==> config.mk <==
export PLATFORM = ihp-sg13g2
export DESIGN_NAME = eth_fifo_wr_arb
export DESIGN_NICKNAME = d
export VERILOG_FILES = /design/src/rtl/eth_fifo_pkg.sv /design/src/rtl/eth_rr_pick2.sv /design/src/rtl/eth_fifo_wr_arb.sv
export SDC_FILE = /design/constraint.sdc
export NUM_CORES = 1
export LEC_CHECK = 0
export BUFFER_PORTS_ARGS = -buffer_cell sg13g2_buf_2
export CAP_MARGIN = 20
export CELL_PAD_IN_SITES_DETAIL_PLACEMENT = 0
export CELL_PAD_IN_SITES_GLOBAL_PLACEMENT = 2
export CORE_MARGIN = 17
export CORE_UTILIZATION = 31
export CTS_BUF_LIST = sg13g2_buf_8
export DETAILED_ROUTE_END_ITERATION = 12
export PLACE_DENSITY = 0.93
export SYNTH_ARGS = -nofsm -noshare
export SYNTH_HDL_FRONTEND = slang
export SYNTH_HIERARCHICAL = 1
export SYNTH_SLANG_ARGS = --single-unit
==> constraint.sdc <==
create_clock -name wr_clk -period 2.9 [get_ports wr_clk]
set_clock_uncertainty 0.2 [all_clocks]
set_input_delay 0.145 -clock wr_clk [delete_from_list [all_inputs] [get_ports wr_clk]]
set_output_delay 0.145 -clock wr_clk [all_outputs]
set_load 0.02 [all_outputs]
==> src/rtl/eth_fifo_pkg.sv <==
// Shared definitions for the Ethernet MAC FIFO write/read side blocks:
// arbiter state encoding and FIFO word field helpers.
package eth_fifo_pkg;

    typedef enum logic [1:0] {
        IDLE  = 2'd0,
        BUSY0 = 2'd1,
        BUSY1 = 2'd2
    } arb_state_e;

    function automatic int eop_bit(input int data_width);
        return data_width - 32'sd1;
    endfunction

    function automatic int sop_bit(input int data_width);
        return data_width - 32'sd2;
    endfunction

    // One spare code above the limit so an over-length frame stays distinguishable
    function automatic int word_cnt_width(input int max_frame_words);
        return $clog2(max_frame_words + 32'sd2);
    endfunction

endpackage

==> src/rtl/eth_rr_pick2.sv <==
// Combinational two-way round-robin chooser: on a tie the requester that
// did not go last wins. Output is one-hot, or zero when nobody asks.
module eth_rr_pick2 (
    input  logic [1:0] cand,
    input  logic       last,
    output logic [1:0] winner
);

    // Tie-break against the most recent owner
    always_comb begin
        winner = 2'b00;
        case (cand)
            2'b01:   winner = 2'b01;
            2'b10:   winner = 2'b10;
            2'b11:   winner = last ? 2'b01 : 2'b10;
            default: winner = 2'b00;
        endcase
    end

endmodule

==> src/rtl/eth_fifo_wr_arb.sv <==
// Frame-granular round-robin arbiter sharing the async MAC FIFO write port
// between two frame sources; flags protocol, length and overflow errors.
module eth_fifo_wr_arb
    import eth_fifo_pkg::*;
#(
    parameter int DATA_WIDTH      = 36,
    parameter int MAX_FRAME_WORDS = 400,
    parameter int CNT_WIDTH       = 16
) (
    input  logic                  wr_clk,
    input  logic                  rst,
    input  logic                  req0_valid,
    input  logic [DATA_WIDTH-3:0] req0_data,
    input  logic                  req0_sop,
    input  logic                  req0_eop,
    output logic                  req0_ready,
    input  logic                  req1_valid,
    input  logic [DATA_WIDTH-3:0] req1_data,
    input  logic                  req1_sop,
    input  logic                  req1_eop,
    output logic                  req1_ready,
    output logic [DATA_WIDTH-1:0] fifo_din,
    output logic                  fifo_wr_en,
    input  logic                  fifo_full,
    input  logic                  fifo_overflow,
    output logic [1:0]            grant,
    output logic [CNT_WIDTH-1:0]  frame_cnt0,
    output logic [CNT_WIDTH-1:0]  frame_cnt1,
    output logic                  proto_err,
    output logic                  len_err,
    output logic                  ovf_err
);

    localparam int PW       = DATA_WIDTH - 2;
    localparam int WCW      = word_cnt_width(MAX_FRAME_WORDS);
    localparam int EOP_IDX  = eop_bit(DATA_WIDTH);
    localparam int SOP_IDX  = sop_bit(DATA_WIDTH);
    localparam logic [WCW-1:0]       WCNT_ZERO = {WCW{1'b0}};
    localparam logic [WCW-1:0]       WCNT_ONE  = {{(WCW-1){1'b0}}, 1'b1};
    localparam logic [WCW-1:0]       WCNT_LIM  = WCW'(MAX_FRAME_WORDS);
    localparam logic [WCW-1:0]       WCNT_SAT  = WCW'(MAX_FRAME_WORDS + 1);
    localparam logic [CNT_WIDTH-1:0] CNT_ONE   = {{(CNT_WIDTH-1){1'b0}}, 1'b1};

    arb_state_e           state_r;
    arb_state_e           state_nxt_s;
    logic                 last_r;
    logic                 last_nxt_s;
    logic [1:0]           grant_r;
    logic [1:0]           grant_nxt_s;
    logic [WCW-1:0]       word_cnt_r;
    logic [WCW-1:0]       word_cnt_nxt_s;
    logic [CNT_WIDTH-1:0] frame_cnt0_r;
    logic [CNT_WIDTH-1:0] frame_cnt1_r;
    logic                 proto_err_r;
    logic                 len_err_r;
    logic                 ovf_err_r;

    logic [1:0]           cand_s;
    logic [1:0]           winner_s;
    logic                 sel_is1_s;
    logic                 sel_valid_s;
    logic                 sel_sop_s;
    logic                 sel_eop_s;
    logic [PW-1:0]        sel_data_s;
    logic                 accept_s;
    logic                 frame_done0_s;
    logic                 frame_done1_s;
    logic                 set_proto_s;
    logic                 set_len_s;

    assign cand_s = {req1_valid & req1_sop, req0_valid & req0_sop};

    eth_rr_pick2 u_pick (
        .cand   (cand_s),
        .last   (last_r),
        .winner (winner_s)
    );

    // Route the current owner's word onto the shared datapath
    always_comb begin
        sel_is1_s = (state_r == BUSY1);
        if (sel_is1_s) begin
            sel_valid_s = req1_valid;
            sel_sop_s   = req1_sop;
            sel_eop_s   = req1_eop;
            sel_data_s  = req1_data;
        end else begin
            sel_valid_s = req0_valid;
            sel_sop_s   = req0_sop;
            sel_eop_s   = req0_eop;
            sel_data_s  = req0_data;
        end
    end

    // Next-state, handshake and FIFO write decode
    always_comb begin
        state_nxt_s    = state_r;
        last_nxt_s     = last_r;
        word_cnt_nxt_s = word_cnt_r;
        req0_ready     = 1'b0;
        req1_ready     = 1'b0;
        fifo_wr_en     = 1'b0;
        fifo_din       = {DATA_WIDTH{1'b0}};
        accept_s       = 1'b0;
        frame_done0_s  = 1'b0;
        frame_done1_s  = 1'b0;
        set_proto_s    = 1'b0;
        set_len_s      = 1'b0;
        case (state_r)
            IDLE: begin
                // Stray mid-frame words are swallowed; sop words wait for arbitration
                req0_ready  = req0_valid & ~req0_sop;
                req1_ready  = req1_valid & ~req1_sop;
                set_proto_s = req0_ready | req1_ready;
                if (winner_s[0]) begin
                    state_nxt_s = BUSY0;
                end else if (winner_s[1]) begin
                    state_nxt_s = BUSY1;
                end else begin
                    state_nxt_s = IDLE;
                end
            end
            BUSY0, BUSY1: begin
                if (sel_is1_s) begin
                    req1_ready = ~fifo_full;
                end else begin
                    req0_ready = ~fifo_full;
                end
                accept_s = sel_valid_s & ~fifo_full;
                if (accept_s) begin
                    fifo_wr_en                = 1'b1;
                    fifo_din[EOP_IDX]         = sel_eop_s;
                    fifo_din[SOP_IDX]         = sel_sop_s;
                    fifo_din[PW-1:0]          = sel_data_s;
                    set_len_s                 = (word_cnt_r >= WCNT_LIM);
                    set_proto_s               = sel_sop_s & (word_cnt_r != WCNT_ZERO);
                    if (sel_eop_s) begin
                        state_nxt_s    = IDLE;
                        last_nxt_s     = sel_is1_s;
                        word_cnt_nxt_s = WCNT_ZERO;
                        frame_done0_s  = ~sel_is1_s;
                        frame_done1_s  = sel_is1_s;
                    end else if (word_cnt_r == WCNT_SAT) begin
                        word_cnt_nxt_s = WCNT_SAT;
                    end else begin
                        word_cnt_nxt_s = word_cnt_r + WCNT_ONE;
                    end
                end else begin
                    word_cnt_nxt_s = word_cnt_r;
                end
            end
            default: begin
                state_nxt_s    = IDLE;
                word_cnt_nxt_s = WCNT_ZERO;
            end
        endcase
    end

    // One-hot grant follows the next owner so it can be registered
    always_comb begin
        case (state_nxt_s)
            BUSY0:   grant_nxt_s = 2'b01;
            BUSY1:   grant_nxt_s = 2'b10;
            default: grant_nxt_s = 2'b00;
        endcase
    end

    // Arbitration state, round-robin history and in-frame word count
    always_ff @(posedge wr_clk or posedge rst) begin
        if (rst) begin
            state_r    <= IDLE;
            last_r     <= 1'b1;
            grant_r    <= 2'b00;
            word_cnt_r <= WCNT_ZERO;
        end else begin
            state_r    <= state_nxt_s;
            last_r     <= last_nxt_s;
            grant_r    <= grant_nxt_s;
            word_cnt_r <= word_cnt_nxt_s;
        end
    end

    // Completed-frame counters, wrapping
    always_ff @(posedge wr_clk or posedge rst) begin
        if (rst) begin
            frame_cnt0_r <= {CNT_WIDTH{1'b0}};
            frame_cnt1_r <= {CNT_WIDTH{1'b0}};
        end else begin
            if (frame_done0_s) begin
                frame_cnt0_r <= frame_cnt0_r + CNT_ONE;
            end
            if (frame_done1_s) begin
                frame_cnt1_r <= frame_cnt1_r + CNT_ONE;
            end
        end
    end

    // Sticky error flags, cleared only by reset
    always_ff @(posedge wr_clk or posedge rst) begin
        if (rst) begin
            proto_err_r <= 1'b0;
            len_err_r   <= 1'b0;
            ovf_err_r   <= 1'b0;
        end else begin
            proto_err_r <= proto_err_r | set_proto_s;
            len_err_r   <= len_err_r | set_len_s;
            ovf_err_r   <= ovf_err_r | fifo_overflow;
        end
    end

    assign grant      = grant_r;
    assign frame_cnt0 = frame_cnt0_r;
    assign frame_cnt1 = frame_cnt1_r;
    assign proto_err  = proto_err_r;
    assign len_err    = len_err_r;
    assign ovf_err    = ovf_err_r;

endmodule

==> results of run 1 <==
## cell type report
type | count | area, sq um
Fill cell | 1009 | 9170
Multi-Input combinational cell | 262 | 2540
Sequential cell | 47 | 2300
Timing Repair Buffer | 177 | 1570
Clock buffer | 9 | 212
Inverter | 13 | 70.8
Clock inverter | 1 | 5.44
## cell families (layout without fill, tap and decap cells)
family                    Yosys count  in the layout
AOI/OAI and AO/OA                  56             56
xor gates and xnor gates           38             38
buffers and inverters              31            200
DFF                                47             47
muxes                               3              3
and+or+nand+nor                   165            165
## worst paths after layout
kind / slack, ns / startpoint / to / cells after the start
worst max register to register: 1.29 / grant[1]$_DFF_PP0_ / frame_cnt0[15]$_DFFE_PP0P_ / 5
worst max-delay path: 0.92 / state_r[0]$_DFF_PP0_ / fifo_din[10] / 9
max in group asynchronous: 1.73 / rst / frame_cnt1[6]$_DFFE_PP0P_ / 5
min in group wr_clk: 0.08 / frame_cnt1[15]$_DFFE_PP0P_ / frame_cnt1[15]$_DFFE_PP0P_ / 1
worst min register to register: 0.08 / frame_cnt1[15]$_DFFE_PP0P_ / frame_cnt1[15]$_DFFE_PP0P_ / 1
worst min-delay path: 0.05 / rst / frame_cnt0[11]$_DFFE_PP0P_ / 2
## cells in the final DEF (no fill, tap or decap)
cell type	instances
a22oi_1	3
mux2_1	3
nand3b_1	4
nand3_1	11
inv_1	14
xor2_1	8
a21oi_1	46
and4_1	4
nor4_1	2
or4_1	2
nand2b_1	7
or2_1	3
buf_2	153
dlygate4sd3_1	1
nor2_1	14
buf_1	23
dfrbpq_1	47
a21o_1	3
o21ai_1	4
nand2_1	88
and2_1	8
nor2b_1	4
nand4_1	6
nor3_1	5
buf_8	9
xnor2_1	30
and3_1	6
nor4_2	1
## layer usage
| metal | wire (um) | vias up |
|---|---|---|
| Metal2 | 6340 | 1235 |
| Metal1 | - | 1501 |
| Metal4 | 95 | 5 |
| Metal5 | 25 | - |
| Metal3 | 6060 | 37 |
## flip-flops by register name, summed over array words and instances, names as in the netlist
register and count:
frame_cnt1 16, proto_err 1, grant 1, frame_cnt0 16, word_cnt_r 9, last_r 1
len_err 1, state_r 1, ovf_err 1
## per-stage QoR
stage	setup WS (ns)	total power [mW]	hold WS, ns	area, sq um	instances
2_1_floorplan	1.40	1.39	0.0502	5070	340
3_3_place_gp	1.21	1.62	0.0714	6470	498
3_5_place_dp	1.11	1.63	0.0749	6470	498
4_1_cts	0.920	2.01	0.0478	6700	509
5_1_grt	0.738	2.09	0.0479	6700	509
6_report	0.916	2.00	0.0491	6700	509
## power groups by stage
stage          clock [mW]  combinational, mW  sequential (mW)
3_3_place_gp            0              0.589             1.03
3_5_place_dp            0              0.595             1.03
4_1_cts             0.389              0.597             1.02
5_1_grt             0.411              0.650             1.03
6_report            0.382              0.591             1.02
2_1_floorplan           0              0.350             1.04
## what timing repair did
action / CTS / global route
setup buffers: 0 / 0
hold buffers: 1 / 0
endpoints found under the hold margin: 1 / 0
## worst max-delay path, cell delays in order, from the launching register on
cell and delay, ns:
dfrbpq_1 0.24, buf_1 0.17, nor2b_1 0.16, a22oi_1 0.08, or2_1 0.13, buf_1 0.14
buf_1 0.15, buf_1 0.16, a21oi_1 0.11, buf_2 0.13
==> reports/qor.yml, run 1 <==
ys_top_cells_by_count: "nand2_1, dfrbpq_1, a21oi_1"
ys_types: 28
num-nets-final: 588
max-cap-violations: 0
p_int_mw: 1.43
setup_tns_ns: 0
num_vias: 2778
diodes: 0
cts_sinks: 47
power_frac_seq_pct: 51.2
rows: 33
fin_util_pct: 42.2
synthSimpleGateAreaFrac_pct: 27.8
worstPathMaxFanout: 8
grt_max_degree: 9
p_sw_uw: 565
hold_violations: 0
min_path_type: "input port to asynchronous set/reset pin"
synth_nets: 418
area_growth_pct: 32.2
synthXorXnorAreaFrac_pct: 10.9
clockPowerShare_pct: 19.2
grt_pass1_vias: 2832
outcome: "finished clean"
core_sq_um: 15900
ys_ff_latch: 47
io_buffers: 153
slew_headroom_pct: 84.3
grt.metal4_usage_pct: 0
synth.mux.area_fraction_pct: 1.07
required_ns: 2.56
drv_slew: 0
yosysTopAreaCell: "dfrbpq_1"
busiest_layer: "Metal2"
insertion_delay_ns: 0.17
synth_area_leaders: "dfrbpq_1, nand2_1, xnor2_1"
syn_area_sq_um: 5070
yosysSeqAreaShare_pct: 45.4
cts_resized: 0
synth.yosys.warnings: 4
dp_hpwl_um: 10700
max_freq_mhz: 504
worstSetupEndpointType: "output pin"
finalWirelength_um: 12500
combPwrFrac_pct: 29.6
viasPerCell: 5.46
grt_overflow: 0
fp.dieArea_sq_um: 26200
synth-compound-area-share_pct: 10.3
cp.arrival_ns: 1.64
cts_buffers: 9
rsz0062_at_grt: "false"
clockBufferDepth: 2
root_buffer: "buf_8"
grt_first_pass_wirelength_um: 19000
synth_comb_area_leader: "simple AND/OR/NAND/NOR gates"
p_per_area_nw_per_um2: 298
netlist_instances: 340
remaining_drc_errors: 0
finalCritPeriodShare_pct: 68.4
switching_share_pct: 28.3
gr-usage-metal3_pct: 10.7
gp_congestion: 0.522
avgSynthCellArea_sq_um: 14.9
htree_levels: 3
drt_iter0_markers: 104
ios: 154
drv_fanout: 0
clk_pin_slew_ns: 0.03
ir_worst_vdd_uv: 2880
crit_type: "flop to output pin"
well_tap_count: 0
cts_tree: "done"
leakage_nw: 603
fp.dieH_um: 162
tightest_slew_ns: 0.392
setup_violations: 0
start_util_pct: 31.9
ys.flop_type: "dfrbpq_1"
min_period_ns: 1.98
first_pass_iters: 4
synth_top_area_share_pct: 45.4
cp-start-kind: "flop"
die_x_um: 162
antenna_found_initial: 0
synthMostInstantiatedCell: "nand2_1"
grtUsageTotal_pct: 6.32
drtAntennaViolNets: 0
wl_per_cell_um: 24.6
drive_gt1_share_pct: 32.0
grt_use_metal2_pct: 15.0
Note: power is estimated with default switching activity, not from simulation.
==> run 2, diff against run 1 <==
- CORE_UTILIZATION: 31 -> 29
- PLACE_DENSITY: 0.93 -> 0.88
- clock period: 2.9 -> 2 ns (I/O delays scaled with it)
==> run 2 against run 1 <==
  * Setup slack worse by 0.72 ns
  * Final area is 0.35% higher
  * Via count up 0.25%
  * Critical path depth decreased by 2
  * Final cell count rose by 0.59%
  * Sequential share of layout area down 0.12 points
  * Die area rose by 5.4%
  * Clock power rose by 49%
  * Non-clock buffer count grew 3
  * Clock-buffer cell count unchanged
  * Hold slack barely moved
  * First-iteration DRC count up 62%
  * Largest cell class unchanged
==> reports/qor.yml, run 2 (synthesis gave the netlist of run 1 again) <==
gp_congestion: 0.607
outcome: "finished clean"
hold_violations: 0
cts_tree: "done"
grt_first_pass_wirelength_um: 20100
gr-usage-metal3_pct: 10.2
crit_type: "flop to output pin"
drt_iter0_markers: 168
busiest_layer: "Metal2"
rows: 34
min_path_type: "input port to flop"
remaining_drc_errors: 0
ir_worst_vdd_uv: 7230
grt_pass1_vias: 2874
die_x_um: 166
cts_sinks: 47
worstPathMaxFanout: 8
rsz0062_at_grt: "false"
fp.dieArea_sq_um: 27600
grtUsageTotal_pct: 6.37
power_mw: 2.92
max_freq_mhz: 554
final_cell_mix: "buf_2, nand2_1, dfrbpq_1, a21oi_1, xnor2_1"
metal4_length_um: 174
fin_util_pct: 39.8
fp.dieH_um: 166
dp_slack_ns: 0.353
finalWirelength_um: 13100
min_period_ns: 1.81
grt_use_metal2_pct: 15.9
layout_setup_ws_ns: 0.194
cp-start-kind: "flop"
placed_area_sq_um: 6490
io_buffers: 153
stdcell_area_sq_um: 6720
num-nets-final: 591
finalCritPeriodShare_pct: 90.3
root_buffer: "buf_8"
first_pass_iters: 4
slew_headroom_pct: 85.0
clockBufferDepth: 2
worstSetupEndpointType: "output pin"
insertion_delay_ns: 0.17
dp_hpwl_um: 11200
grt.metal4_usage_pct: 0
max-cap-violations: 0
well_tap_count: 0
drv_fanout: 0
clk_pin_slew_ns: 0.03
setup_violations: 0
required_ns: 1.70
diodes: 0
grt_overflow: 0
cp.arrival_ns: 1.51
drive_gt1_share_pct: 32.0
viasPerCell: 5.44
wl_metal2_um: 6800
setup_tns_ns: 0
ios: 154
area_growth_pct: 32.7
postCtsSetupRepairBufs: 0
tightest_slew_ns: 0.376
drtAntennaViolNets: 0
num_vias: 2785
start_util_pct: 30.0
wl_per_cell_um: 25.5
metal3_length_um: 6090
antenna_found_initial: 0
htree_levels: 3
cts_buffers: 9
drv_slew: 0
grt_max_degree: 9
layout_commonest_cell: "buf_2"
p_per_area_nw_per_um2: 434
core_sq_um: 16900
leakage_nw: 670
[run 2: cell types whose count changed in the layout (fill, tap and decap cells not counted)]
cell   previous run  this run
buf_2           153       154
buf_1            23        25
[run 2: repair_timing]
item	CTS	global route
hold buffers	1	0
hold endpoints to repair	1	0
resized for setup	0	0
[run 2: path summary, 6_finish.rpt]
path	slack (ns)	to	depth (start not counted)	from
worst max register to register	0.40	frame_cnt1[15]$_DFFE_PP0P_	6	state_r[0]$_DFF_PP0_
worst max-delay path	0.19	fifo_din[29]	7	grant[1]$_DFF_PP0_
worst min register to register	0.08	frame_cnt0[15]$_DFFE_PP0P_	1	frame_cnt0[15]$_DFFE_PP0P_
min in group asynchronous	0.07	frame_cnt0[8]$_DFFE_PP0P_	2	rst
worst min-delay path	0.05	word_cnt_r[0]$_DFFE_PP0P_	4	req0_eop
max in group asynchronous	1.00	frame_cnt1[8]$_DFFE_PP0P_	4	rst
[run 2: power breakdown]
part / switching, mW / internal [mW] / total [mW]
Sequential: 0.0765 / 1.41 / 1.48
Clock: 0.238 / 0.332 / 0.571
Combinational: 0.525 / 0.340 / 0.865
Total: 0.840 / 2.08 / 2.92
[run 2: critical path, cell delays in order (launching register included)]
cell and delay [ns]:
dfrbpq_1 0.25, nor2b_1 0.24, buf_1 0.20, buf_1 0.17, buf_1 0.19, nand2_1 0.08
a21oi_1 0.09, buf_2 0.13
[run 2: cell type report]
type	count	area, sq um
clock buffers	9	212
clock inverters	1	5.44
fillers	1085	10200
inverters	13	70.8
multi-input cells	262	2540
flip-flops and latches	47	2300
repair buffers	180	1590
[run 2: per-layer routing]
metal | part of all wire, % | up-vias
Metal1 | - | 1505
Metal5 | 0 | -
Metal4 | 1.3 | 0
Metal2 | 52 | 1252
Metal3 | 47 | 28
[run 2: metrics by stage]
step | std cells | hold slack (ns)
after floorplan | 340 | 0.00517
after global placement | 501 | 0.0652
after detailed placement | 501 | 0.0669
after CTS | 512 | 0.0336
after global routing | 512 | 0.0592
final | 512 | 0.0486
==> run 3, diff against run 2 <==
- CORE_UTILIZATION: 29 -> 31
- PLACE_DENSITY: 0.88 -> 0.93
- clock period: 2 -> 2.2 ns (I/O delays scaled with it)
==> run 3 against run 2 <==
  * Wire length is 2.6% lower
  * Clock power is 12% lower
  * Total power is 9.8% lower
  * Sequential share of layout area hardly changed
  * Clock-buffer cell count stayed put
  * Core utilization is 2.6 points higher
  * Highest routed layer unchanged
==> reports/qor.yml, run 3 (synthesis gave the netlist of run 1 again) <==
outcome: "finished clean"
wl_per_cell_um: 24.9
required_ns: 1.89
min_period_ns: 1.78
drv_slew: 0
leakage_nw: 606
cts_buffers: 9
setup_tns_ns: 0
core_sq_um: 15900
cts_sinks: 47
ir_worst_vdd_uv: 12800
clk_pin_slew_ns: 0.03
drive_gt1_share_pct: 32.1
max_freq_mhz: 562
first_pass_iters: 4
ios: 154
cp-start-kind: "flop"
grt_pass1_vias: 2824
max-cap-violations: 0
drv_fanout: 0
finalCritPeriodShare_pct: 80.9
rsz0062_at_grt: "false"
die_x_um: 162
wl_metal2_um: 6590
tightest_slew_ns: 0.405
drtAntennaViolNets: 0
clockPowerShare_pct: 19.1
gp_congestion: 0.543
r2r_setup_slack_ns: 0.49
viasPerCell: 5.39
well_tap_count: 0
num-nets-final: 590
grt_overflow: 0
diodes: 0
switching_share_pct: 28.2
fin_util_pct: 42.3
fp.dieH_um: 162
slew_headroom_pct: 83.8
power_frac_seq_pct: 51.2
area_growth_pct: 32.5
grt_first_pass_wirelength_um: 19100
remaining_drc_errors: 0
start_util_pct: 31.9
worstPathMaxFanout: 8
grtUsageTotal_pct: 6.38
setup_violations: 0
rows: 33
finalWirelength_um: 12700
min_path_type: "input port to flop"
hold_violations: 0
worstSetupEndpointType: "output pin"
htree_levels: 3
layout_setup_ws_ns: 0.421
crit_type: "flop to output pin"
combPwrFrac_pct: 29.7
dp_hpwl_um: 10900
p_per_area_nw_per_um2: 392
io_buffers: 153
p_int_mw: 1.89
root_buffer: "buf_8"
clockBufferDepth: 2
grt_max_degree: 9
antenna_found_initial: 0
drt_iter0_markers: 100
cts_tree: "done"
final_cell_mix: "buf_2, nand2_1, dfrbpq_1, a21oi_1, xnor2_1"
power_mw: 2.63
metal4_length_um: 105
dp_slack_ns: 0.488
insertion_delay_ns: 0.17
fp.dieArea_sq_um: 26200
metal3_length_um: 6030
layout_commonest_cell: "buf_2"
num_vias: 2756
cp.arrival_ns: 1.47
p_sw_uw: 743
run 3: what timing repair did:
item,in CTS,in global routing
endpoints found under the setup margin,0,0
gates resized for setup,0,0
setup buffers,0,0
endpoints found under the hold margin,1,0
hold buffers,1,0
run 3: power groups by stage:
stage / Combinational [mW] / Clock, mW / Sequential (mW)
after floorplan: 0.462 / 0 / 1.37
after global placement: 0.782 / 0 / 1.36
after detailed placement: 0.789 / 0 / 1.36
after CTS: 0.792 / 0.515 / 1.35
after global routing: 0.862 / 0.541 / 1.36
final: 0.783 / 0.503 / 1.35
run 3: cell type report:
type / count / area [sq um]
Clock buffer: 9 / 212
Clock inverter: 1 / 5.44
Fill cell: 1006 / 9150
Inverter: 13 / 70.8
Multi-Input combinational cell: 262 / 2540
Sequential cell: 47 / 2300
Timing Repair Buffer: 179 / 1590
run 3: worst max-delay path: stages, from the launching register on:
cell      delay [ns]
dfrbpq_1        0.25
nor2b_1         0.17
buf_1           0.20
buf_1           0.20
buf_1           0.19
nand2_1         0.09
a21oi_1         0.08
buf_2           0.12
run 3: final timing paths:
check,startpoint,endpoint,depth (start not counted)
max reg2reg,grant[1]$_DFF_PP0_,frame_cnt0[15]$_DFFE_PP0P_,6
max,grant[1]$_DFF_PP0_,fifo_din[15],7
min reg2reg,frame_cnt0[2]$_DFFE_PP0P_,frame_cnt0[2]$_DFFE_PP0P_,1
min in group asynchronous,rst,frame_cnt1[15]$_DFFE_PP0P_,2
min,req1_eop,frame_cnt1[1]$_DFFE_PP0P_,4
max in group asynchronous,rst,frame_cnt0[2]$_DFFE_PP0P_,4
run 3: through the flow:
step / area (sq um) / hold slack [ns] / instances
finish: 6720 / 0.0441 / 511
global route: 6720 / 0.0748 / 511
CTS: 6720 / 0.0442 / 511
detailed placement: 6480 / 0.0753 / 500
global placement: 6480 / 0.0746 / 500
floorplan: 5070 / 0.0152 / 340
run 3: metal layers:
metal	vias to the layer above	track usage, %	part of all wire (%)
Metal2	1226	15.6	52
Metal4	0	0	0.83
Metal3	22	10.5	47
Metal1	1508	-	-
Metal5	-	0	0
